This design was run with a modified .lib file in place of the original IHP SG13G2 PDK's. Gate delays, capacitances and power were changed (see the excerpt below), so these are not the results of the original IHP SG13G2. The PDK's .lef, .gds and wire RC files are unchanged.

[src/rtl/rp_shutdown_ctrl.sv]
// rtl/rp_shutdown_ctrl.sv - PRC shutdown handshake sequencer
// Drains outstanding AXI/DMA traffic, decouples and resets the partition, then re-activates it.
module rp_shutdown_ctrl #(
  parameter int RESET_CYCLES    = 16,
  parameter int MAX_OUTSTANDING = 16,
  parameter int DRAIN_TIMEOUT   = 65535
) (
  input  logic clk,
  input  logic rst,
  input  logic shutdown_req,
  output logic shutdown_ack,
  output logic active,
  output logic block_new,
  output logic decouple,
  output logic rp_rst_n,
  output logic drain_timeout,
  input  logic ar_hs,
  input  logic r_last_hs,
  input  logic aw_hs,
  input  logic b_hs,
  input  logic dma_tvalid,
  input  logic dma_tready,
  input  logic dma_tlast
);

  localparam int CW = $clog2(MAX_OUTSTANDING + 1);
  localparam int HW = $clog2(RESET_CYCLES) + 1;
  localparam int TW = $clog2(DRAIN_TIMEOUT) + 1;
  localparam logic [CW-1:0] CNT_MAX   = CW'(MAX_OUTSTANDING);
  localparam logic [HW-1:0] HOLD_LAST = HW'(RESET_CYCLES - 1);
  localparam logic [TW-1:0] TO_LAST   = TW'(DRAIN_TIMEOUT - 1);

  typedef enum logic [1:0] {
    S_RESET_HOLD,
    S_ACTIVE,
    S_DRAIN,
    S_DECOUPLED
  } state_t;

  state_t        state, state_nxt;
  logic [CW-1:0] rd_out, wr_out;
  logic          dma_busy;
  logic [HW-1:0] hold_cnt;
  logic [TW-1:0] to_cnt;
  logic          idle, timeout_hit;

  function automatic logic [CW-1:0] sat_step(input logic [CW-1:0] cnt,
                                             input logic inc, input logic dec);
    logic [CW-1:0] r;
    r = cnt;
    if (inc && !dec && cnt != CNT_MAX)
      r = cnt + CW'(1);
    else if (dec && !inc && cnt != '0)
      r = cnt - CW'(1);
    return r;
  endfunction

  // Traffic tracking runs in every state so a forced drain keeps its debt.
  always_ff @(posedge clk) begin
    if (rst) begin
      rd_out   <= '0;
      wr_out   <= '0;
      dma_busy <= 1'b0;
    end else begin
      rd_out <= sat_step(rd_out, ar_hs, r_last_hs);
      wr_out <= sat_step(wr_out, aw_hs, b_hs);
      if (dma_tvalid && dma_tready)
        dma_busy <= !dma_tlast;
    end
  end

  assign idle = (rd_out == '0) && (wr_out == '0) && !dma_busy;

  always_comb begin
    state_nxt   = state;
    timeout_hit = 1'b0;
    case (state)
      S_RESET_HOLD: begin
        if (shutdown_req)
          state_nxt = S_DECOUPLED;
        else if (hold_cnt == HOLD_LAST)
          state_nxt = S_ACTIVE;
      end
      S_ACTIVE: if (shutdown_req) state_nxt = S_DRAIN;
      S_DRAIN: begin
        if (idle) begin
          state_nxt = S_DECOUPLED;
        end else if (to_cnt == TO_LAST) begin
          state_nxt   = S_DECOUPLED;
          timeout_hit = 1'b1;
        end
      end
      S_DECOUPLED: if (!shutdown_req) state_nxt = S_RESET_HOLD;
      default: state_nxt = S_RESET_HOLD;
    endcase
  end

  // Outputs are decoded from the next state so they change together with it.
  always_ff @(posedge clk) begin
    if (rst) begin
      state         <= S_RESET_HOLD;
      hold_cnt      <= '0;
      to_cnt        <= '0;
      shutdown_ack  <= 1'b0;
      active        <= 1'b0;
      block_new     <= 1'b1;
      decouple      <= 1'b1;
      rp_rst_n      <= 1'b0;
      drain_timeout <= 1'b0;
    end else begin
      state <= state_nxt;
      if (state == S_RESET_HOLD)
        hold_cnt <= hold_cnt + HW'(1);
      else if (state == S_DECOUPLED && state_nxt == S_RESET_HOLD)
        hold_cnt <= '0;
      if (state == S_DRAIN)
        to_cnt <= to_cnt + TW'(1);
      else if (state == S_ACTIVE && state_nxt == S_DRAIN)
        to_cnt <= '0;
      if (state == S_ACTIVE && state_nxt == S_DRAIN)
        drain_timeout <= 1'b0;
      else if (timeout_hit)
        drain_timeout <= 1'b1;
      shutdown_ack <= (state_nxt == S_DECOUPLED);
      active       <= (state_nxt == S_ACTIVE);
      block_new    <= (state_nxt != S_ACTIVE);
      decouple     <= (state_nxt == S_RESET_HOLD) || (state_nxt == S_DECOUPLED);
      rp_rst_n     <= (state_nxt == S_ACTIVE) || (state_nxt == S_DRAIN);
    end
  end

endmodule
[config.mk]
export PLATFORM = ihp-sg13g2
export DESIGN_NAME = rp_shutdown_ctrl
export DESIGN_NICKNAME = d
export VERILOG_FILES = /design/src/rtl/rp_shutdown_ctrl.sv
export SDC_FILE = /design/constraint.sdc
export NUM_CORES = 1
export LEC_CHECK = 0
export BUFFER_PORTS_ARGS = -buffer_cell sg13g2_buf_2
export CAP_MARGIN = 20
export CORE_ASPECT_RATIO = 0.75
export CORE_MARGIN = 22
export CORE_UTILIZATION = 55
export CTS_BUF_LIST = sg13g2_buf_2 sg13g2_buf_4 sg13g2_buf_8
export CTS_CLUSTER_SIZE = 5
export DETAILED_ROUTE_END_ITERATION = 8
export GPL_TIMING_DRIVEN = 0
export LIB_FILES = /design/modified/sg13g2_stdcell_typ_1p20V_25C.lib
export PLACE_DENSITY = 0.76
export SETUP_SLACK_MARGIN = 0.5
export SLEW_MARGIN = 20
export SYNTH_ARGS = -nofsm -noshare
export SYNTH_HDL_FRONTEND = slang
export SYNTH_SLANG_ARGS = --single-unit
[constraint.sdc]
create_clock -name clk -period 3.1 [get_ports clk]
set_clock_uncertainty 0.15 [all_clocks]
set_input_delay 0.93 -clock clk [delete_from_list [all_inputs] [get_ports clk]]
set_output_delay 0.93 -clock clk [all_outputs]
set_load 0.02 [all_outputs]
[ihp-sg13g2_excerpts/config.mk]
# Some lines of ihp-sg13g2/config.mk
# A value set with ?= is a default, which the design's own settings replace.
export DONT_USE_CELLS += \
sg13g2_lgcp_1 \
sg13g2_sighold \
sg13g2_slgcp_1 \
sg13g2_dfrbp_2
export IO_PLACER_V ?= Metal2
export IO_PLACER_H ?= Metal3
export CORE_MARGIN ?= 17.5
export PLACE_DENSITY ?= 0.65
export MIN_ROUTING_LAYER    ?= Metal2
export MAX_ROUTING_LAYER    ?= Metal5
[ihp-sg13g2_excerpts/tech.lef]
# Some lines of ihp-sg13g2/lef/sg13g2_tech.lef
LAYER Metal2
  TYPE ROUTING ;
  DIRECTION VERTICAL ;
  PITCH 0.48 ;
  WIDTH 0.20 ;
END Metal2
LAYER Metal3
  TYPE ROUTING ;
  DIRECTION HORIZONTAL ;
  PITCH 0.42 ;
  WIDTH 0.20 ;
END Metal3
LAYER Metal4
  TYPE ROUTING ;
  DIRECTION VERTICAL ;
  PITCH 0.48 ;
  WIDTH 0.20 ;
END Metal4
LAYER Metal5
  TYPE ROUTING ;
  DIRECTION HORIZONTAL ;
  PITCH 0.42 ;
  WIDTH 0.20 ;
END Metal5
# Some lines of ihp-sg13g2/lef/sg13g2_stdcell.lef
SITE CoreSite
  CLASS CORE ;
  SIZE 0.48 BY 3.78 ;
END CoreSite
[ihp-sg13g2_excerpts/setRC.tcl]
# Some lines of ihp-sg13g2/setRC.tcl
# kohm/um and pF/um, for estimates until the routed wires are extracted.
set_layer_rc -layer Metal2 -resistance 2.53519E-03 -capacitance 1.69121E-04
set_layer_rc -layer Metal3 -resistance 1.54329E-03 -capacitance 1.82832E-04
set_layer_rc -layer Metal4 -resistance 6.31424E-04 -capacitance 1.66454E-04
set_layer_rc -layer Metal5 -resistance 6.84051E-04 -capacitance 8.57431E-05
set_wire_rc -signal -resistance 2.07259E-03 -capacitance 1.73072E-04
set_wire_rc -clock -resistance 2.48603E-03 -capacitance 1.44812E-04
[ihp-sg13g2_excerpts/modified/cells.lib]
/* modified .lib: these are not the original PDK's values */
/* An excerpt, not the whole library; the values are the modified ones that the flow read. Cells:
   for some kinds of gate, the type with the most total area after synthesis of the first run. It
   also covers part of the worst setup path after layout of the first run. Delay tables are given
   for some arcs of that path, cut to the rows and columns near its slews and loads. Where several
   tables fit an arc's edges, the slowest sets its delay; tables that set no delay on this path are
   left out. Further tables are examples, with their first few index points only. Everything else is
   left out. */
/* /design/modified/sg13g2_stdcell_typ_1p20V_25C.lib (modified) */
library (sg13g2_stdcell_typ_1p20V_25C) {
  delay_model : table_lookup;
  capacitive_load_unit (1,pf);
  leakage_power_unit : "1pW";
  time_unit : "1ns";
  voltage_unit : "1V";
  nom_voltage : 1.2;
  power_lut_template (POWER_7x7ds1) {
    variable_1 : input_transition_time;
    variable_2 : total_output_net_capacitance;
  }
  lu_table_template (TIMING_DELAY_7x7ds1) {
    variable_1 : input_net_transition;
    variable_2 : total_output_net_capacitance;
  }
  power_lut_template (passive_POWER_7x1ds1) {
    variable_1 : input_transition_time;
  }
  cell (sg13g2_a21oi_1) {
    area : 9.072;
    cell_leakage_power : 85.8578;
    pin (Y) {
      direction : "output";
      function : "!((A1*A2)+B1)";
      max_capacitance : 0.3;
      timing () {
        related_pin : "A2";
        timing_sense : negative_unate;
        timing_type : combinational;
        cell_rise (TIMING_DELAY_7x7ds1) {
          index_1 ("0.0186, 0.0966, 0.174");
          index_2 ("0.001, 0.0234, 0.039");
          values ( \
            "0.0461542, 0.156619, 0.23251", \
            "0.0698246, 0.184495, 0.260505", \
            "0.0841142, 0.20788, 0.284621" \
          );
        }
      }
      internal_power () {
        related_pin : "B1";
        rise_power (POWER_7x7ds1) {
          index_1 ("0.0186, 0.0966");
          index_2 ("0.001, 0.0234, 0.039");
          values ( \
            "0.00185202, 0.00222153, 0.00218744", \
            "0.00180293, 0.00201601, 0.00205567" \
          );
        }
      }
    }
    pin (A1) {
      direction : "input";
      capacitance : 0.00370712;
    }
    pin (A2) {
      direction : "input";
      capacitance : 0.00375087;
    }
    pin (B1) {
      direction : "input";
      capacitance : 0.0035403;
    }
  }
  cell (sg13g2_a22oi_1) {
    area : 10.8486;
    pin (Y) {
      direction : "output";
      function : "!((A1*A2)+(B1*B2))";
      max_capacitance : 0.3;
      timing () {
        related_pin : "B2";
        timing_sense : negative_unate;
        timing_type : combinational;
        when : "(A1 * !A2)";
        cell_fall (TIMING_DELAY_7x7ds1) {
          index_1 ("0.0966, 0.174");
          index_2 ("0.001, 0.0234, 0.039, 0.0648");
          values ( \
            "0.0502743, 0.143152, 0.197518, 0.286367", \
            "0.0623102, 0.173483, 0.231291, 0.321463" \
          );
        }
      }
    }
    pin (A1) {
      direction : "input";
      capacitance : 0.00381744;
    }
    pin (A2) {
      direction : "input";
      capacitance : 0.0038077;
    }
    pin (B1) {
      direction : "input";
      capacitance : 0.00373658;
    }
    pin (B2) {
      direction : "input";
      capacitance : 0.00370893;
    }
  }
  cell (sg13g2_and2_1) {
    area : 9.072;
    cell_leakage_power : 59.1723;
    pin (X) {
      direction : "output";
      function : "(A*B)";
      max_capacitance : 0.3;
      timing () {
        related_pin : "A";
        timing_sense : positive_unate;
        timing_type : combinational;
        cell_rise (TIMING_DELAY_7x7ds1) {
          index_1 ("0.0186, 0.0966");
          index_2 ("0.001, 0.0234, 0.039");
          values ( \
            "0.0470712, 0.0959082, 0.126937", \
            "0.0699259, 0.119454, 0.150429" \
          );
        }
      }
    }
    pin (A) {
      direction : "input";
      capacitance : 0.00302565;
    }
    pin (B) {
      direction : "input";
      capacitance : 0.00301798;
    }
  }
  cell (sg13g2_buf_1) {
    area : 7.2576;
    cell_leakage_power : 66.1902;
    pin (X) {
      direction : "output";
      function : "A";
      max_capacitance : 0.3;
    }
    pin (A) {
      direction : "input";
      capacitance : 0.00346299;
    }
  }
  cell (sg13g2_buf_2) {
    area : 9.072;
    pin (X) {
      direction : "output";
      function : "A";
      max_capacitance : 0.6;
      timing () {
        related_pin : "A";
        timing_sense : positive_unate;
        timing_type : combinational;
        cell_rise (TIMING_DELAY_7x7ds1) {
          index_1 ("0.0186, 0.0966");
          index_2 ("0.001, 0.0468");
          values ( \
            "0.0308376, 0.0694111", \
            "0.0514296, 0.0905977" \
          );
        }
      }
    }
    pin (A) {
      direction : "input";
      capacitance : 0.00400747;
    }
  }
  cell (sg13g2_dfrbpq_1) {
    area : 48.9888;
    cell_leakage_power : 347.151;
    pin (Q) {
      direction : "output";
      function : "IQ";
      max_capacitance : 0.3;
      timing () {
        related_pin : "CLK";
        timing_sense : non_unate;
        timing_type : rising_edge;
        cell_rise (TIMING_DELAY_7x7ds1) {
          index_1 ("0.0186, 0.0966");
          index_2 ("0.001, 0.0234, 0.039");
          values ( \
            "0.126613, 0.17946, 0.214546", \
            "0.157045, 0.210359, 0.245539" \
          );
        }
      }
    }
    pin (CLK) {
      direction : "input";
      capacitance : 0.00312974;
      internal_power () {
        rise_power (passive_POWER_7x1ds1) {
          index_1 ("0.0186, 0.0966, 0.174");
          values ( \
            "0.0132562, 0.0127926, 0.0128243" \
          );
        }
      }
    }
    pin (D) {
      direction : "input";
      capacitance : 0.00160417;
    }
    pin (RESET_B) {
      direction : "input";
      capacitance : 0.00574793;
    }
    ff (IQ,IQN) {
      clear : "RESET_B'";
      clocked_on : "CLK";
      next_state : "D";
    }
  }
  cell (sg13g2_inv_1) {
    area : 5.4432;
    cell_leakage_power : 29.6115;
    pin (Y) {
      direction : "output";
      function : "!(A)";
      max_capacitance : 0.3;
      timing () {
        related_pin : "A";
        timing_sense : negative_unate;
        timing_type : combinational;
        cell_rise (TIMING_DELAY_7x7ds1) {
          index_1 ("0.0186, 0.0966, 0.174");
          index_2 ("0.001, 0.0234, 0.039");
          values ( \
            "0.0158348, 0.0653706, 0.0986655", \
            "0.0306717, 0.0980818, 0.132703", \
            "0.0380837, 0.123993, 0.162652" \
          );
        }
      }
    }
    pin (A) {
      direction : "input";
      capacitance : 0.0040431;
    }
  }
  cell (sg13g2_mux2_1) {
    area : 18.144;
    cell_leakage_power : 206.925;
    pin (X) {
      direction : "output";
      function : "(!S*A0)+(S*A1)";
      max_capacitance : 0.3;
      timing () {
        related_pin : "A0";
        timing_sense : positive_unate;
        timing_type : combinational;
        cell_rise (TIMING_DELAY_7x7ds1) {
          index_1 ("0.0186, 0.0966");
          index_2 ("0.001, 0.0234, 0.039");
          values ( \
            "0.0419918, 0.0795274, 0.103121", \
            "0.0608677, 0.0985802, 0.122225" \
          );
        }
      }
    }
    pin (A0) {
      direction : "input";
      capacitance : 0.00300299;
    }
    pin (A1) {
      direction : "input";
      capacitance : 0.00311538;
    }
    pin (S) {
      direction : "input";
      capacitance : 0.00545433;
    }
  }
  cell (sg13g2_nand2_1) {
    area : 7.2576;
    cell_leakage_power : 65.8089;
    pin (Y) {
      direction : "output";
      function : "!(A*B)";
      max_capacitance : 0.3;
      timing () {
        related_pin : "A";
        timing_sense : negative_unate;
        timing_type : combinational;
        cell_rise (TIMING_DELAY_7x7ds1) {
          index_1 ("0.0186, 0.0966, 0.174");
          index_2 ("0.001, 0.0234, 0.039");
          values ( \
            "0.016357, 0.0625394, 0.0936691", \
            "0.031468, 0.0932494, 0.12549", \
            "0.0390091, 0.117582, 0.153672" \
          );
        }
      }
    }
    pin (A) {
      direction : "input";
      capacitance : 0.00357855;
    }
    pin (B) {
      direction : "input";
      capacitance : 0.00369287;
    }
  }
  cell (sg13g2_nor2_1) {
    area : 7.2576;
    cell_leakage_power : 38.974;
    pin (Y) {
      direction : "output";
      function : "!(A+B)";
      max_capacitance : 0.3;
      internal_power () {
        related_pin : "B";
        rise_power (POWER_7x7ds1) {
          index_1 ("0.0186, 0.0966");
          index_2 ("0.001, 0.0234, 0.039");
          values ( \
            "0.00242614, 0.00287993, 0.00288265", \
            "0.00233554, 0.00260482, 0.0026434" \
          );
        }
      }
    }
    pin (A) {
      direction : "input";
      capacitance : 0.00370963;
    }
    pin (B) {
      direction : "input";
      capacitance : 0.00356125;
    }
  }
  cell (sg13g2_nor2b_2) {
    area : 12.7008;
    pin (Y) {
      direction : "output";
      function : "!(A+!B_N)";
      max_capacitance : 0.6;
      timing () {
        related_pin : "B_N";
        timing_sense : positive_unate;
        timing_type : combinational;
        cell_rise (TIMING_DELAY_7x7ds1) {
          index_1 ("0.0186, 0.0966");
          index_2 ("0.001, 0.0468, 0.078");
          values ( \
            "0.0659881, 0.179745, 0.255175", \
            "0.0979306, 0.211787, 0.287456" \
          );
        }
      }
    }
    pin (A) {
      direction : "input";
      capacitance : 0.00691941;
    }
    pin (B_N) {
      direction : "input";
      capacitance : 0.00327017;
    }
  }
  cell (sg13g2_o21ai_1) {
    area : 9.072;
    cell_leakage_power : 98.7792;
    pin (Y) {
      direction : "output";
      function : "!((A1+A2)*B1)";
      max_capacitance : 0.3;
      timing () {
        related_pin : "A1";
        timing_sense : negative_unate;
        timing_type : combinational;
        cell_rise (TIMING_DELAY_7x7ds1) {
          index_1 ("0.0186, 0.0966, 0.174");
          index_2 ("0.001, 0.0234");
          values ( \
            "0.0521364, 0.174429", \
            "0.0743717, 0.199705", \
            "0.0888295, 0.221337" \
          );
        }
      }
    }
    pin (A1) {
      direction : "input";
      capacitance : 0.00414701;
    }
    pin (A2) {
      direction : "input";
      capacitance : 0.00410894;
    }
    pin (B1) {
      direction : "input";
      capacitance : 0.00394784;
    }
  }
  cell (sg13g2_or3_1) {
    area : 12.7008;
    cell_leakage_power : 99.9769;
    pin (X) {
      direction : "output";
      function : "(A+B+C)";
      max_capacitance : 0.3;
      timing () {
        related_pin : "B";
        timing_sense : positive_unate;
        timing_type : combinational;
        cell_fall (TIMING_DELAY_7x7ds1) {
          index_1 ("0.174, 0.3294");
          index_2 ("0.001, 0.0234, 0.039");
          values ( \
            "0.13642, 0.195585, 0.225229", \
            "0.161042, 0.222769, 0.2528" \
          );
        }
      }
    }
    pin (A) {
      direction : "input";
      capacitance : 0.00285365;
    }
    pin (B) {
      direction : "input";
      capacitance : 0.00278039;
    }
    pin (C) {
      direction : "input";
      capacitance : 0.00264339;
    }
  }
  cell (sg13g2_tiehi) {
    area : 7.2576;
    cell_leakage_power : 26.7104;
    pin (L_HI) {
      direction : "output";
      function : "1";
    }
  }
  cell (sg13g2_xnor2_1) {
    area : 14.5152;
    cell_leakage_power : 93.4882;
    pin (Y) {
      direction : "output";
      function : "!(A^B)";
      max_capacitance : 0.3;
      timing () {
        related_pin : "A";
        timing_sense : non_unate;
        timing_type : combinational;
        cell_rise (TIMING_DELAY_7x7ds1) {
          index_1 ("0.0186, 0.0966, 0.174");
          index_2 ("0.001, 0.0234");
          values ( \
            "0.0462367, 0.158453", \
            "0.0696471, 0.185796", \
            "0.0841901, 0.209412" \
          );
        }
      }
    }
    pin (A) {
      direction : "input";
      capacitance : 0.00674615;
    }
    pin (B) {
      direction : "input";
      capacitance : 0.00610597;
    }
  }
}
# results with the modified .lib
# Use of the excerpt's cells after synthesis of the first run
# synth_cells_by_type
lib_cell,count,area_um2
dfrbpq_1,41,2008.5
a21oi_1,36,326.6
nor2_1,28,203.2
nand2_1,20,145.2
o21ai_1,14,127.0
mux2_1,5,90.7
inv_1,13,70.8
buf_1,8,58.1
and2_1,6,54.4
xnor2_1,3,43.5
a22oi_1,4,43.4
or3_1,3,38.1
nor2b_2,1,12.7
tiehi,1,7.3
other types (17),83,894.5
total,266,4124.0

# Worst setup path after layout of the first run, arc by arc
# With extracted wires. A load is pins plus wire; the timer also models wire resistance, so a delay can differ from the table's value at that load.
# layout_launch
path_kind,in2reg
input_arrival_ns,0.9300
# layout_arcs
lib_cell,arc,edges,wire_delay_in_ns,input_slew_ns,fanout,output_load_pF,cell_delay_ns
buf_2,A->X,rise->rise,0.0000,0.0001,2,0.0092,0.0328
nor2b_2,B_N->Y,rise->rise,0.0001,0.0160,8,0.0407,0.1632
a22oi_1,B2->Y,rise->fall,0.0003,0.1512,7,0.0379,0.2169
or3_1,B->X,fall->fall,0.0005,0.2017,1,0.0043,0.1495
a21oi_1,A2->Y,fall->rise,0.0000,0.0307,1,0.0039,0.0644
# layout_path_end
arrival_ns,1.5578
required_time_ns,2.9760
path_slack_ns,1.4182

# results with the modified .lib
==> results of run 1 <==
## cell type report
type	instances	area share, %
plain buffers	8	1.20
inverters	13	1.47
multi-input cells	203	41.0
repair buffers	26	4.48
clock buffers	16	4.02
flip-flops and latches	41	41.6
tie cells	41	6.17
## worst register-to-register path, stage delays in order, from the launching register on
cell	delay [ns]
dfrbpq_1	0.19
nand4_1	0.21
nor4_2	0.24
a221oi_1	0.14
nand2b_1	0.10
a21oi_1	0.07
## power by group through the flow
stage                     combinational [mW]  sequential, mW  clock (mW)
final                                  0.165           0.940       0.245
after global routing                   0.184           0.942       0.273
after detailed placement               0.165           0.946           0
after CTS                              0.165           0.940       0.251
after global placement                 0.151           0.950           0
after floorplan                        0.122           0.947           0
## state kept, by name (all words and copies together), names as in the netlist, 2 cells and up
name	flops
wr_out	5
state	2
to_cnt	17
hold_cnt	5
rd_out	5
## layer usage
metal	part of all wire, %	wire length, microns
Metal2	55	3650
Metal3	43	2900
Metal4	1.8	122
Metal5	0	0
## cell usage after synthesis (all sizes together), types with 2 or more instances
cell type and instances:
a21oi 37, dfrbpq 41, or2 4, nand3b 5, a22oi 4, or4 2, and3 3, xnor2 3
nor2 28, nor2b 8, nor4 7, o21ai 14, nand4 9, nor3 14, xor2 3, or3 3
inv 13, nand3 14, nand2 20, nand2b 9, a21o 3, mux2 5, and2 6, buf 8
## kinds of logic after synthesis
group / synth area share, %
xor gates and xnor gates: 2.11
buffers and inverters: 3.12
DFF: 48.7
and+or+nand+nor: 30.0
AOI/OAI and AO/OA: 13.7
muxes: 2.20
other: 0.176
## worst paths after layout
| kind | from | end | slack (ns) | cells after the start |
|---|---|---|---|---|
| worst max-delay path | ar_hs | rd_out[3] | 1.42 | 5 |
| worst min-delay path | drain_timeout | drain_timeout | 0.10 | 2 |
| worst max register to register | to_cnt[5] | shutdown_ack | 1.89 | 5 |
| worst min register to register | drain_timeout | drain_timeout | 0.10 | 2 |
==> impl_metrics.json, run 1 <==
{
  "yosysSeqAreaShare_pct": 48.7,
  "placed_area_sq_mm": 0.00463,
  "cts.clk_slew.worst_paths_ns": 0.02,
  "critPathMaxStageDelay_ns": 0.22,
  "cts_made_buffers": 9,
  "diodes": 0,
  "multi_input_area_sq_mm": 0.00198,
  "areaGrowthSynthToFinish_pct": 17.0,
  "seqPwrFrac_pct": 69.6,
  "slew_headroom_pct": 88.3,
  "clkLatencyLatePin_ns": 0.13,
  "total_power_mw": 1.35,
  "post-place-ws_ns": 1.29,
  "taps": 0,
  "syn_area_sq_mm": 0.00412,
  "switching_power_mw": 0.271,
  "synth_cell_types": 31,
  "fmax_ghz": 0.595,
  "cts_tree": "done",
  "dr_total_vias": 1981,
  "pin_count": 16,
  "hold_viol": 0,
  "hpwlAfterDp_microns": 5200,
  "ys.flop_type": "dfrbpq_1",
  "ctsResizeCount": 0,
  "overflow": 0,
  "wire_per_inst_microns": 19.2,
  "post-route-min-period_ns": 1.68,
  "first_iter_violations": 122,
  "finalSetupViolCount": 0,
  "power_density_mw_per_mm2": 280,
  "layout-drive-gt1-share_pct": 10.3,
  "drc": 0,
  "crit_chain": "buf_2, nor2b_2, a22oi_1, or3_1, a21oi_1",
  "gp_congestion": 0.471,
  "rows": 19,
  "drv_fanout": 0,
  "cp.buffers_inverters": 1,
  "path_delay_family": "simple AND/OR/NAND/NOR gates",
  "root_buffer": "buf_4",
  "dieArea_sq_mm": 0.0171,
  "fp.coreArea_sq_mm": 0.00717,
  "postCtsSetupRepairBufs": 0,
  "intPower_mw": 1.08,
  "pwr-share-clk_pct": 18.1,
  "final_core_util_pct": 67.3,
  "grtUsagemetal3_pct": 8.99,
  "holdWs_ns": 0.102,
  "hp-class": "reg2reg",
  "synthCells": 266,
  "ctsHtreeMaxLevel": 3,
  "cts.hold.buffers_added": 0,
  "grt_busiest_layer": "Metal2",
  "finalNonFillerCells": 348,
  "drtAntennaViolNets": 0,
  "grt_max_degree": 9,
  "slew_violations": 0,
  "grt_pass1_wl_microns": 11100,
  "grt.total_usage_pct": 5.72,
  "worst_ep_required_time_ns": 2.98,
  "die_w_microns": 144,
  "final_area_sq_mm": 0.00482,
  "clkSinkCount": 41,
  "worstSetupStartpointType": "input pin",
  "path_max_fanout": 8,
  "vias_per_cell": 5.69,
  "combPwrFrac_pct": 12.2,
  "outcome": "finished, final reports clean",
  "ys_warn_count": 1,
  "finalCritPeriodShare_pct": 54.3,
  "tns_ns": 0,
  "avgSynthCellArea_sq_um": 15.5,
  "grt_pass1_vias": 1971,
  "clockBufferDepth": 2,
  "max-vdd-ir-drop_mv": 2.19,
  "io_buffers": 15,
  "wirelength_microns": 6680,
  "synth-seq-cells": 41,
  "drv_cap": 0,
  "netlist_top_cells_area": "dfrbpq_1, a21oi_1, nor2_1, nand2_1, nand3_1",
  "nets": 353,
  "use_metal2_pct": 14.4,
  "setup_ws_ns": 1.42,
  "yosysTopAreaCell": "dfrbpq_1",
  "synth_top_area_share_pct": 48.7,
  "seq_area_sq_mm": 0.00201,
  "final_cell_mix": "dfrbpq_1, tiehi, a21oi_1",
  "dp_cells": 332,
  "fill_cells": 369,
  "start_util_pct": 57.5,
  "tightest_slew_ns": 0.294,
  "use_metal4_pct": 0.136,
  "crit_path_end_kind": "flip-flop",
  "rsz0062_at_grt": "false",
  "antenna_found_initial": 0,
  "die_y_microns": 119,
  "cp.arrival_ns": 1.56,
  "sw_frac_of_total_pct": 20.0,
  "slowest_stage": "a22oi_1",
  "firstDrtPassIters": 4,
  "leakage_nw": 85.6,
  "crit_type": "in2reg"
}
Power figures use the tool's default switching activity.
==> run 2: changes to the inputs <==
--- a/config.mk
+++ b/config.mk
@@ -15,7 +15,7 @@
 export DETAILED_ROUTE_END_ITERATION = 8
 export GPL_TIMING_DRIVEN = 0
 export LIB_FILES = /design/modified/sg13g2_stdcell_typ_1p20V_25C.lib
-export PLACE_DENSITY = 0.76
+export PLACE_DENSITY = 0.79
 export SETUP_SLACK_MARGIN = 0.5
 export SLEW_MARGIN = 20
 export SYNTH_ARGS = -nofsm -noshare
==> constraint.sdc (replaced) <==
create_clock -name clk -period 1.5 [get_ports clk]
set_clock_uncertainty 0.15 [all_clocks]
set_input_delay 0.45 -clock clk [delete_from_list [all_inputs] [get_ports clk]]
set_output_delay 0.45 -clock clk [all_outputs]
set_load 0.02 [all_outputs]
# results with the modified .lib
==> run 2 against run 1 <==
  * Non-clock buffer count grew 47
  * Power grew 120%
  * Combinational power grew to 2.7 times the previous value
  * Via count grew 9.5%
  * Critical path type unchanged
  * Highest routed layer unchanged
==> impl_metrics.json, run 2 (synthesis gave the netlist of run 1 again) <==
{
  "outcome": "finished, final reports clean",
  "overflow": 0,
  "fill_cells": 310,
  "ctsHtreeMaxLevel": 3,
  "cts.clk_slew.worst_paths_ns": 0.03,
  "worstSetupStartpointType": "input pin",
  "layout-drive-gt1-share_pct": 25.6,
  "cts_made_buffers": 9,
  "wl_metal4_microns": 291,
  "top_layer": "Metal4",
  "root_buffer": "buf_4",
  "final_common_cell": "tiehi",
  "hp-class": "reg2reg",
  "leakage_nw": 76.8,
  "tns_ns": 0,
  "drv_cap": 0,
  "ff2ff_path_depth": 6,
  "vias_per_cell": 5.49,
  "slew_headroom_pct": 92.8,
  "first_iter_violations": 172,
  "cts_tree": "done",
  "top_register": "to_cnt",
  "drv_fanout": 0,
  "io_buffers": 15,
  "placed_area_sq_mm": 0.00466,
  "worst_ep_required_time_ns": 1.38,
  "crit_path_start": "ar_hs",
  "clockBufferDepth": 2,
  "cp.arrival_ns": 0.94,
  "grt_pass1_wl_microns": 11800,
  "endpoint": "rd_out[3]",
  "cp.depth": 7,
  "slew_violations": 0,
  "path_delay_family": "simple AND/OR/NAND/NOR gates",
  "reg2reg_to": "shutdown_ack",
  "drtAntennaViolNets": 0,
  "dieArea_sq_mm": 0.0171,
  "post-route-min-period_ns": 1.06,
  "grt_max_degree": 9,
  "path_max_fanout": 5,
  "metal3_wirelength_microns": 3190,
  "hold_viol": 0,
  "diodes": 0,
  "fp.coreArea_sq_mm": 0.00717,
  "rsz0062_at_grt": "true",
  "finalSetupViolCount": 0,
  "cp.buffers_inverters": 2,
  "final_cell_mix": "tiehi, buf_1, buf_2",
  "wire_per_inst_microns": 19.5,
  "clkSinkCount": 41,
  "wirelength_microns": 7710,
  "grt_pass1_vias": 2122,
  "nets": 400,
  "cts.hold.buffers_added": 0,
  "clkLatencyLatePin_ns": 0.13,
  "die_y_microns": 119,
  "dr_total_vias": 2170,
  "power_density_mw_per_mm2": 533,
  "largest_reg_flops": 17,
  "firstDrtPassIters": 4,
  "critPathMaxStageDelay_ns": 0.13,
  "drc": 0,
  "grt.total_usage_pct": 6.07,
  "crit_path_end_kind": "flip-flop",
  "taps": 0,
  "wl_metal2_microns": 4230,
  "start_util_pct": 57.5,
  "crit_type": "in2reg",
  "reg2reg_slack_ns": 0.49,
  "timing.rr.start": "to_cnt[10]",
  "antenna_found_initial": 0,
  "max-vdd-ir-drop_mv": 4.41,
  "total_power_mw": 2.91,
  "areaGrowthSynthToFinish_pct": 32.7,
  "final_area_sq_mm": 0.00547,
  "fmax_ghz": 0.947,
  "crit_chain": "buf_8, nor2b_2, buf_2, nor4_2, nor2_1, or3_1, a21oi_2",
  "gp_congestion": 0.471,
  "die_w_microns": 144,
  "pin_count": 16,
  "finalCritPeriodShare_pct": 70.4,
  "slowest_stage": "or3_1",
  "tightest_slew_ns": 0.182,
  "rows": 19,
  "hpwlAfterDp_microns": 5060
}
run 2: cell types whose count changed in the layout (fill, tap and decap cells not counted), moves of 4 or more:
cell / change
a21oi_2: +7
buf_4: +4
a21oi_1: -7
buf_1: +21
buf_8: +4
dfrbpq_2: +18
dfrbpq_1: -18
buf_2: +17
run 2: where the power goes:
part	internal (mW)	switching, mW	total (mW)
logic	0.195	0.255	0.451
clock network	0.212	0.294	0.506
registers	1.90	0.0618	1.96
total	2.30	0.611	2.91
run 2: worst min path at each step:
stage                             start            end  slack [ns]  cells past startpoint
after global placement         dma_busy       dma_busy        0.09                      2
after CTS                 drain_timeout  drain_timeout        0.10                      2
after floorplan                dma_busy       dma_busy        0.07                      2
after detailed placement  drain_timeout  drain_timeout        0.09                      2
after global routing          to_cnt[7]      to_cnt[7]        0.12                      2
final                     drain_timeout  drain_timeout         0.1                      2
run 2: layout make-up:
cell class	count	area (sq um)	area share, %
multi-input cells	203	2090	38.2
tie cells	41	298	5.44
plain buffers	8	61.7	1.13
flip-flops and latches	41	2040	37.3
repair buffers	73	717	13.1
clock buffers	16	194	3.55
inverters	13	70.8	1.29
run 2: worst min-delay path, delay by kind of cell, from the launching register on:
| family | cells | cell delay, ns |
|---|---|---|
| AO/OA/AOI/OAI | 1 | 0.05 |
| flip-flops | 1 | 0.15 |
| buffers and inverters | 1 | 0.03 |
run 2: routing by layer:
layer | GRT usage, % | vias up
Metal1 | - | 1185
Metal2 | 14.9 | 925
Metal3 | 9.90 | 60
Metal4 | 0 | 0
Metal5 | 0 | -
run 2: through the flow:
step / hold WS [ns] / utilization (%) / instances / setup slack (ns)
floorplan: 0.0739 / - / 306 / 0.320
global placement: 0.0900 / 63.8 / 321 / 0.198
detailed placement: 0.0946 / 65.0 / 332 / 0.184
CTS: 0.101 / 71.3 / 370 / 0.468
global route: 0.124 / 76.3 / 395 / 0.418
finish: 0.0988 / 76.3 / 395 / 0.444
run 2: what timing repair did:
item,4_1_cts,5_1_grt
pin swaps,15,27
setup buffers,22,25
endpoints found under the setup margin,33,31
cloned,0,0
gates resized for setup,24,37
==> run 3: changes to the inputs <==
--- a/config.mk
+++ b/config.mk
@@ -15,7 +15,7 @@
 export DETAILED_ROUTE_END_ITERATION = 8
 export GPL_TIMING_DRIVEN = 0
 export LIB_FILES = /design/modified/sg13g2_stdcell_typ_1p20V_25C.lib
-export PLACE_DENSITY = 0.79
+export PLACE_DENSITY = 0.76
 export SETUP_SLACK_MARGIN = 0.5
 export SLEW_MARGIN = 20
 export SYNTH_ARGS = -nofsm -noshare
==> constraint.sdc (replaced) <==
create_clock -name clk -period 1.1 [get_ports clk]
set_clock_uncertainty 0.15 [all_clocks]
set_input_delay 0.33 -clock clk [delete_from_list [all_inputs] [get_ports clk]]
set_output_delay 0.33 -clock clk [all_outputs]
set_load 0.02 [all_outputs]
# results with the modified .lib
==> run 3 against run 2 <==
  * Worst hold slack better by 0.015 ns
  * Die area unchanged
  * Sequential cell count unchanged
  * Final area up 22%
  * Worst setup slack lost 0.42 ns
  * Utilization rose by 17 points
  * Global-route usage is 1.3 points higher
  * Clock-buffer cell count unchanged
  * Via count grew 37%
  * Critical endpoint is now decouple
==> impl_metrics.json, run 3 (synthesis gave the netlist of run 1 again) <==
{
  "outcome": "finished, final reports clean",
  "drv_cap": 0,
  "path_max_fanout": 3,
  "drc": 0,
  "sw_frac_of_total_pct": 24.9,
  "cp.arrival_ns": 0.96,
  "top_register": "to_cnt",
  "overflow": 0,
  "largest_reg_flops": 17,
  "nets": 450,
  "grt_max_degree": 9,
  "taps": 0,
  "finalCritPeriodShare_pct": 97.7,
  "total_power_mw": 4.38,
  "areaGrowthSynthToFinish_pct": 62.4,
  "start_util_pct": 57.5,
  "pwr-share-clk_pct": 16.9,
  "crit_type": "reg2reg",
  "dieArea_sq_mm": 0.0171,
  "rsz0062_at_grt": "true",
  "die_y_microns": 119,
  "worst_ep_required_time_ns": 0.99,
  "drtAntennaViolNets": 0,
  "finalSetupViolCount": 0,
  "die_w_microns": 144,
  "critPathMaxStageDelay_ns": 0.16,
  "first_iter_violations": 304,
  "leakage_nw": 67.0,
  "clockBufferDepth": 2,
  "diodes": 0,
  "fp.coreArea_sq_mm": 0.00717,
  "cts_tree": "done",
  "clkSinkCount": 41,
  "grt_pass1_vias": 2296,
  "hp-class": "reg2reg",
  "firstDrtPassIters": 4,
  "grt_pass1_wl_microns": 13900,
  "post-route-min-period_ns": 1.07,
  "wire_per_inst_microns": 30.7,
  "seqPwrFrac_pct": 61.1,
  "max-vdd-ir-drop_mv": 6.28,
  "io_buffers": 15,
  "cts.hold.buffers_added": 0,
  "gp_congestion": 0.469,
  "final_cell_mix": "buf_1, tiehi, buf_2",
  "dp_cells": 332,
  "final_core_util_pct": 93.4,
  "holdWs_ns": 0.114,
  "wirelength_microns": 13700,
  "cts.clk_slew.worst_paths_ns": 0.03,
  "antenna_found_initial": 0,
  "fmax_ghz": 0.931,
  "slew_violations": 0,
  "switching_power_mw": 1.09,
  "ctsHtreeMaxLevel": 3,
  "slowest_stage": "dfrbpq_2",
  "grt.total_usage_pct": 7.33,
  "drv_fanout": 0,
  "layout-drive-gt1-share_pct": 38.4,
  "hpwlAfterDp_microns": 5140,
  "intPower_mw": 3.28,
  "tightest_slew_ns": 0.220,
  "pin_count": 16,
  "combPwrFrac_pct": 21.9,
  "crit_path_end_kind": "flip-flop",
  "clkLatencyLatePin_ns": 0.14,
  "vias_per_cell": 6.66,
  "final_common_cell": "buf_1",
  "root_buffer": "buf_4",
  "hold_viol": 0,
  "slew_headroom_pct": 91.2,
  "dr_total_vias": 2963,
  "power_density_mw_per_mm2": 653,
  "finalNonFillerCells": 445,
  "crit_chain": "nand4_1, buf_2, nor4_2, a221oi_1, nor2_1, nand2b_1",
  "worstSetupStartpointType": "flip-flop",
  "cts_made_buffers": 9,
  "rows": 19
}
-- run 3: cell types whose count changed in the layout (fill, tap and decap cells not counted), sizes merged --
cell and change:
buf +50
-- run 3: layer usage --
layer   vias up  wire, microns  part of all wire [%]  track usage [%]
Metal5        -             30                  0.22                0
Metal4        4           1810                    13            0.246
Metal3      290           5340                    39             11.5
Metal2     1384           6500                    48             18.3
Metal1     1285              -                     -                -
-- run 3: path summary, 6_finish.rpt --
check             slack (ns)          to       start  cells past startpoint
setup reg to reg        0.03    decouple  to_cnt[11]                      6
setup / recovery        0.03    decouple  to_cnt[11]                      6
hold / removal          0.11  to_cnt[13]  to_cnt[13]                      2
hold reg to reg         0.11  to_cnt[13]  to_cnt[13]                      2
-- run 3: area by class of cell --
type                    instances  area, sq um
repair buffers                123         1590
multi-input cells             203         2240
fillers                       141          472
flip-flops and latches         41         2070
clock buffers                  16          194
tie cells                      41          298
inverters                      13          134
plain buffers                   8          178
-- run 3: critical path, delay by kind of cell, from the launching register on --
kind                   cells  cell delay, ns
AOI/OAI and AO/OA          1            0.15
and+or+nand+nor            4            0.45
DFF                        1            0.16
buffers and inverters      1            0.07
-- run 3: what timing repair did --
action                                 CTS  global route
setup endpoints to repair               47            47
pin swaps                               29            48
setup buffers                           45            52
resized for setup                       73            74
endpoints found under the hold margin    0             0
-- run 3: power by group through the flow --
stage | Combinational, mW | Sequential (mW) | Clock (mW)
global placement | 0.463 | 2.69 | 0
global route | 0.997 | 2.68 | 0.797
detailed placement | 0.495 | 2.68 | 0
CTS | 0.673 | 2.65 | 0.716
floorplan | 0.370 | 2.68 | 0
finish | 0.960 | 2.68 | 0.740
-- run 3: stage by stage --
stage               cell area, sq um  setup slack, ns  TNS, ns
global placement                4770          -0.0916   -0.667
CTS                             5820           0.0872        0
floorplan                       4630           0.0411        0
global route                    6700          -0.0607   -0.214
detailed placement              4850          -0.0951   -0.811
finish                          6700           0.0254        0
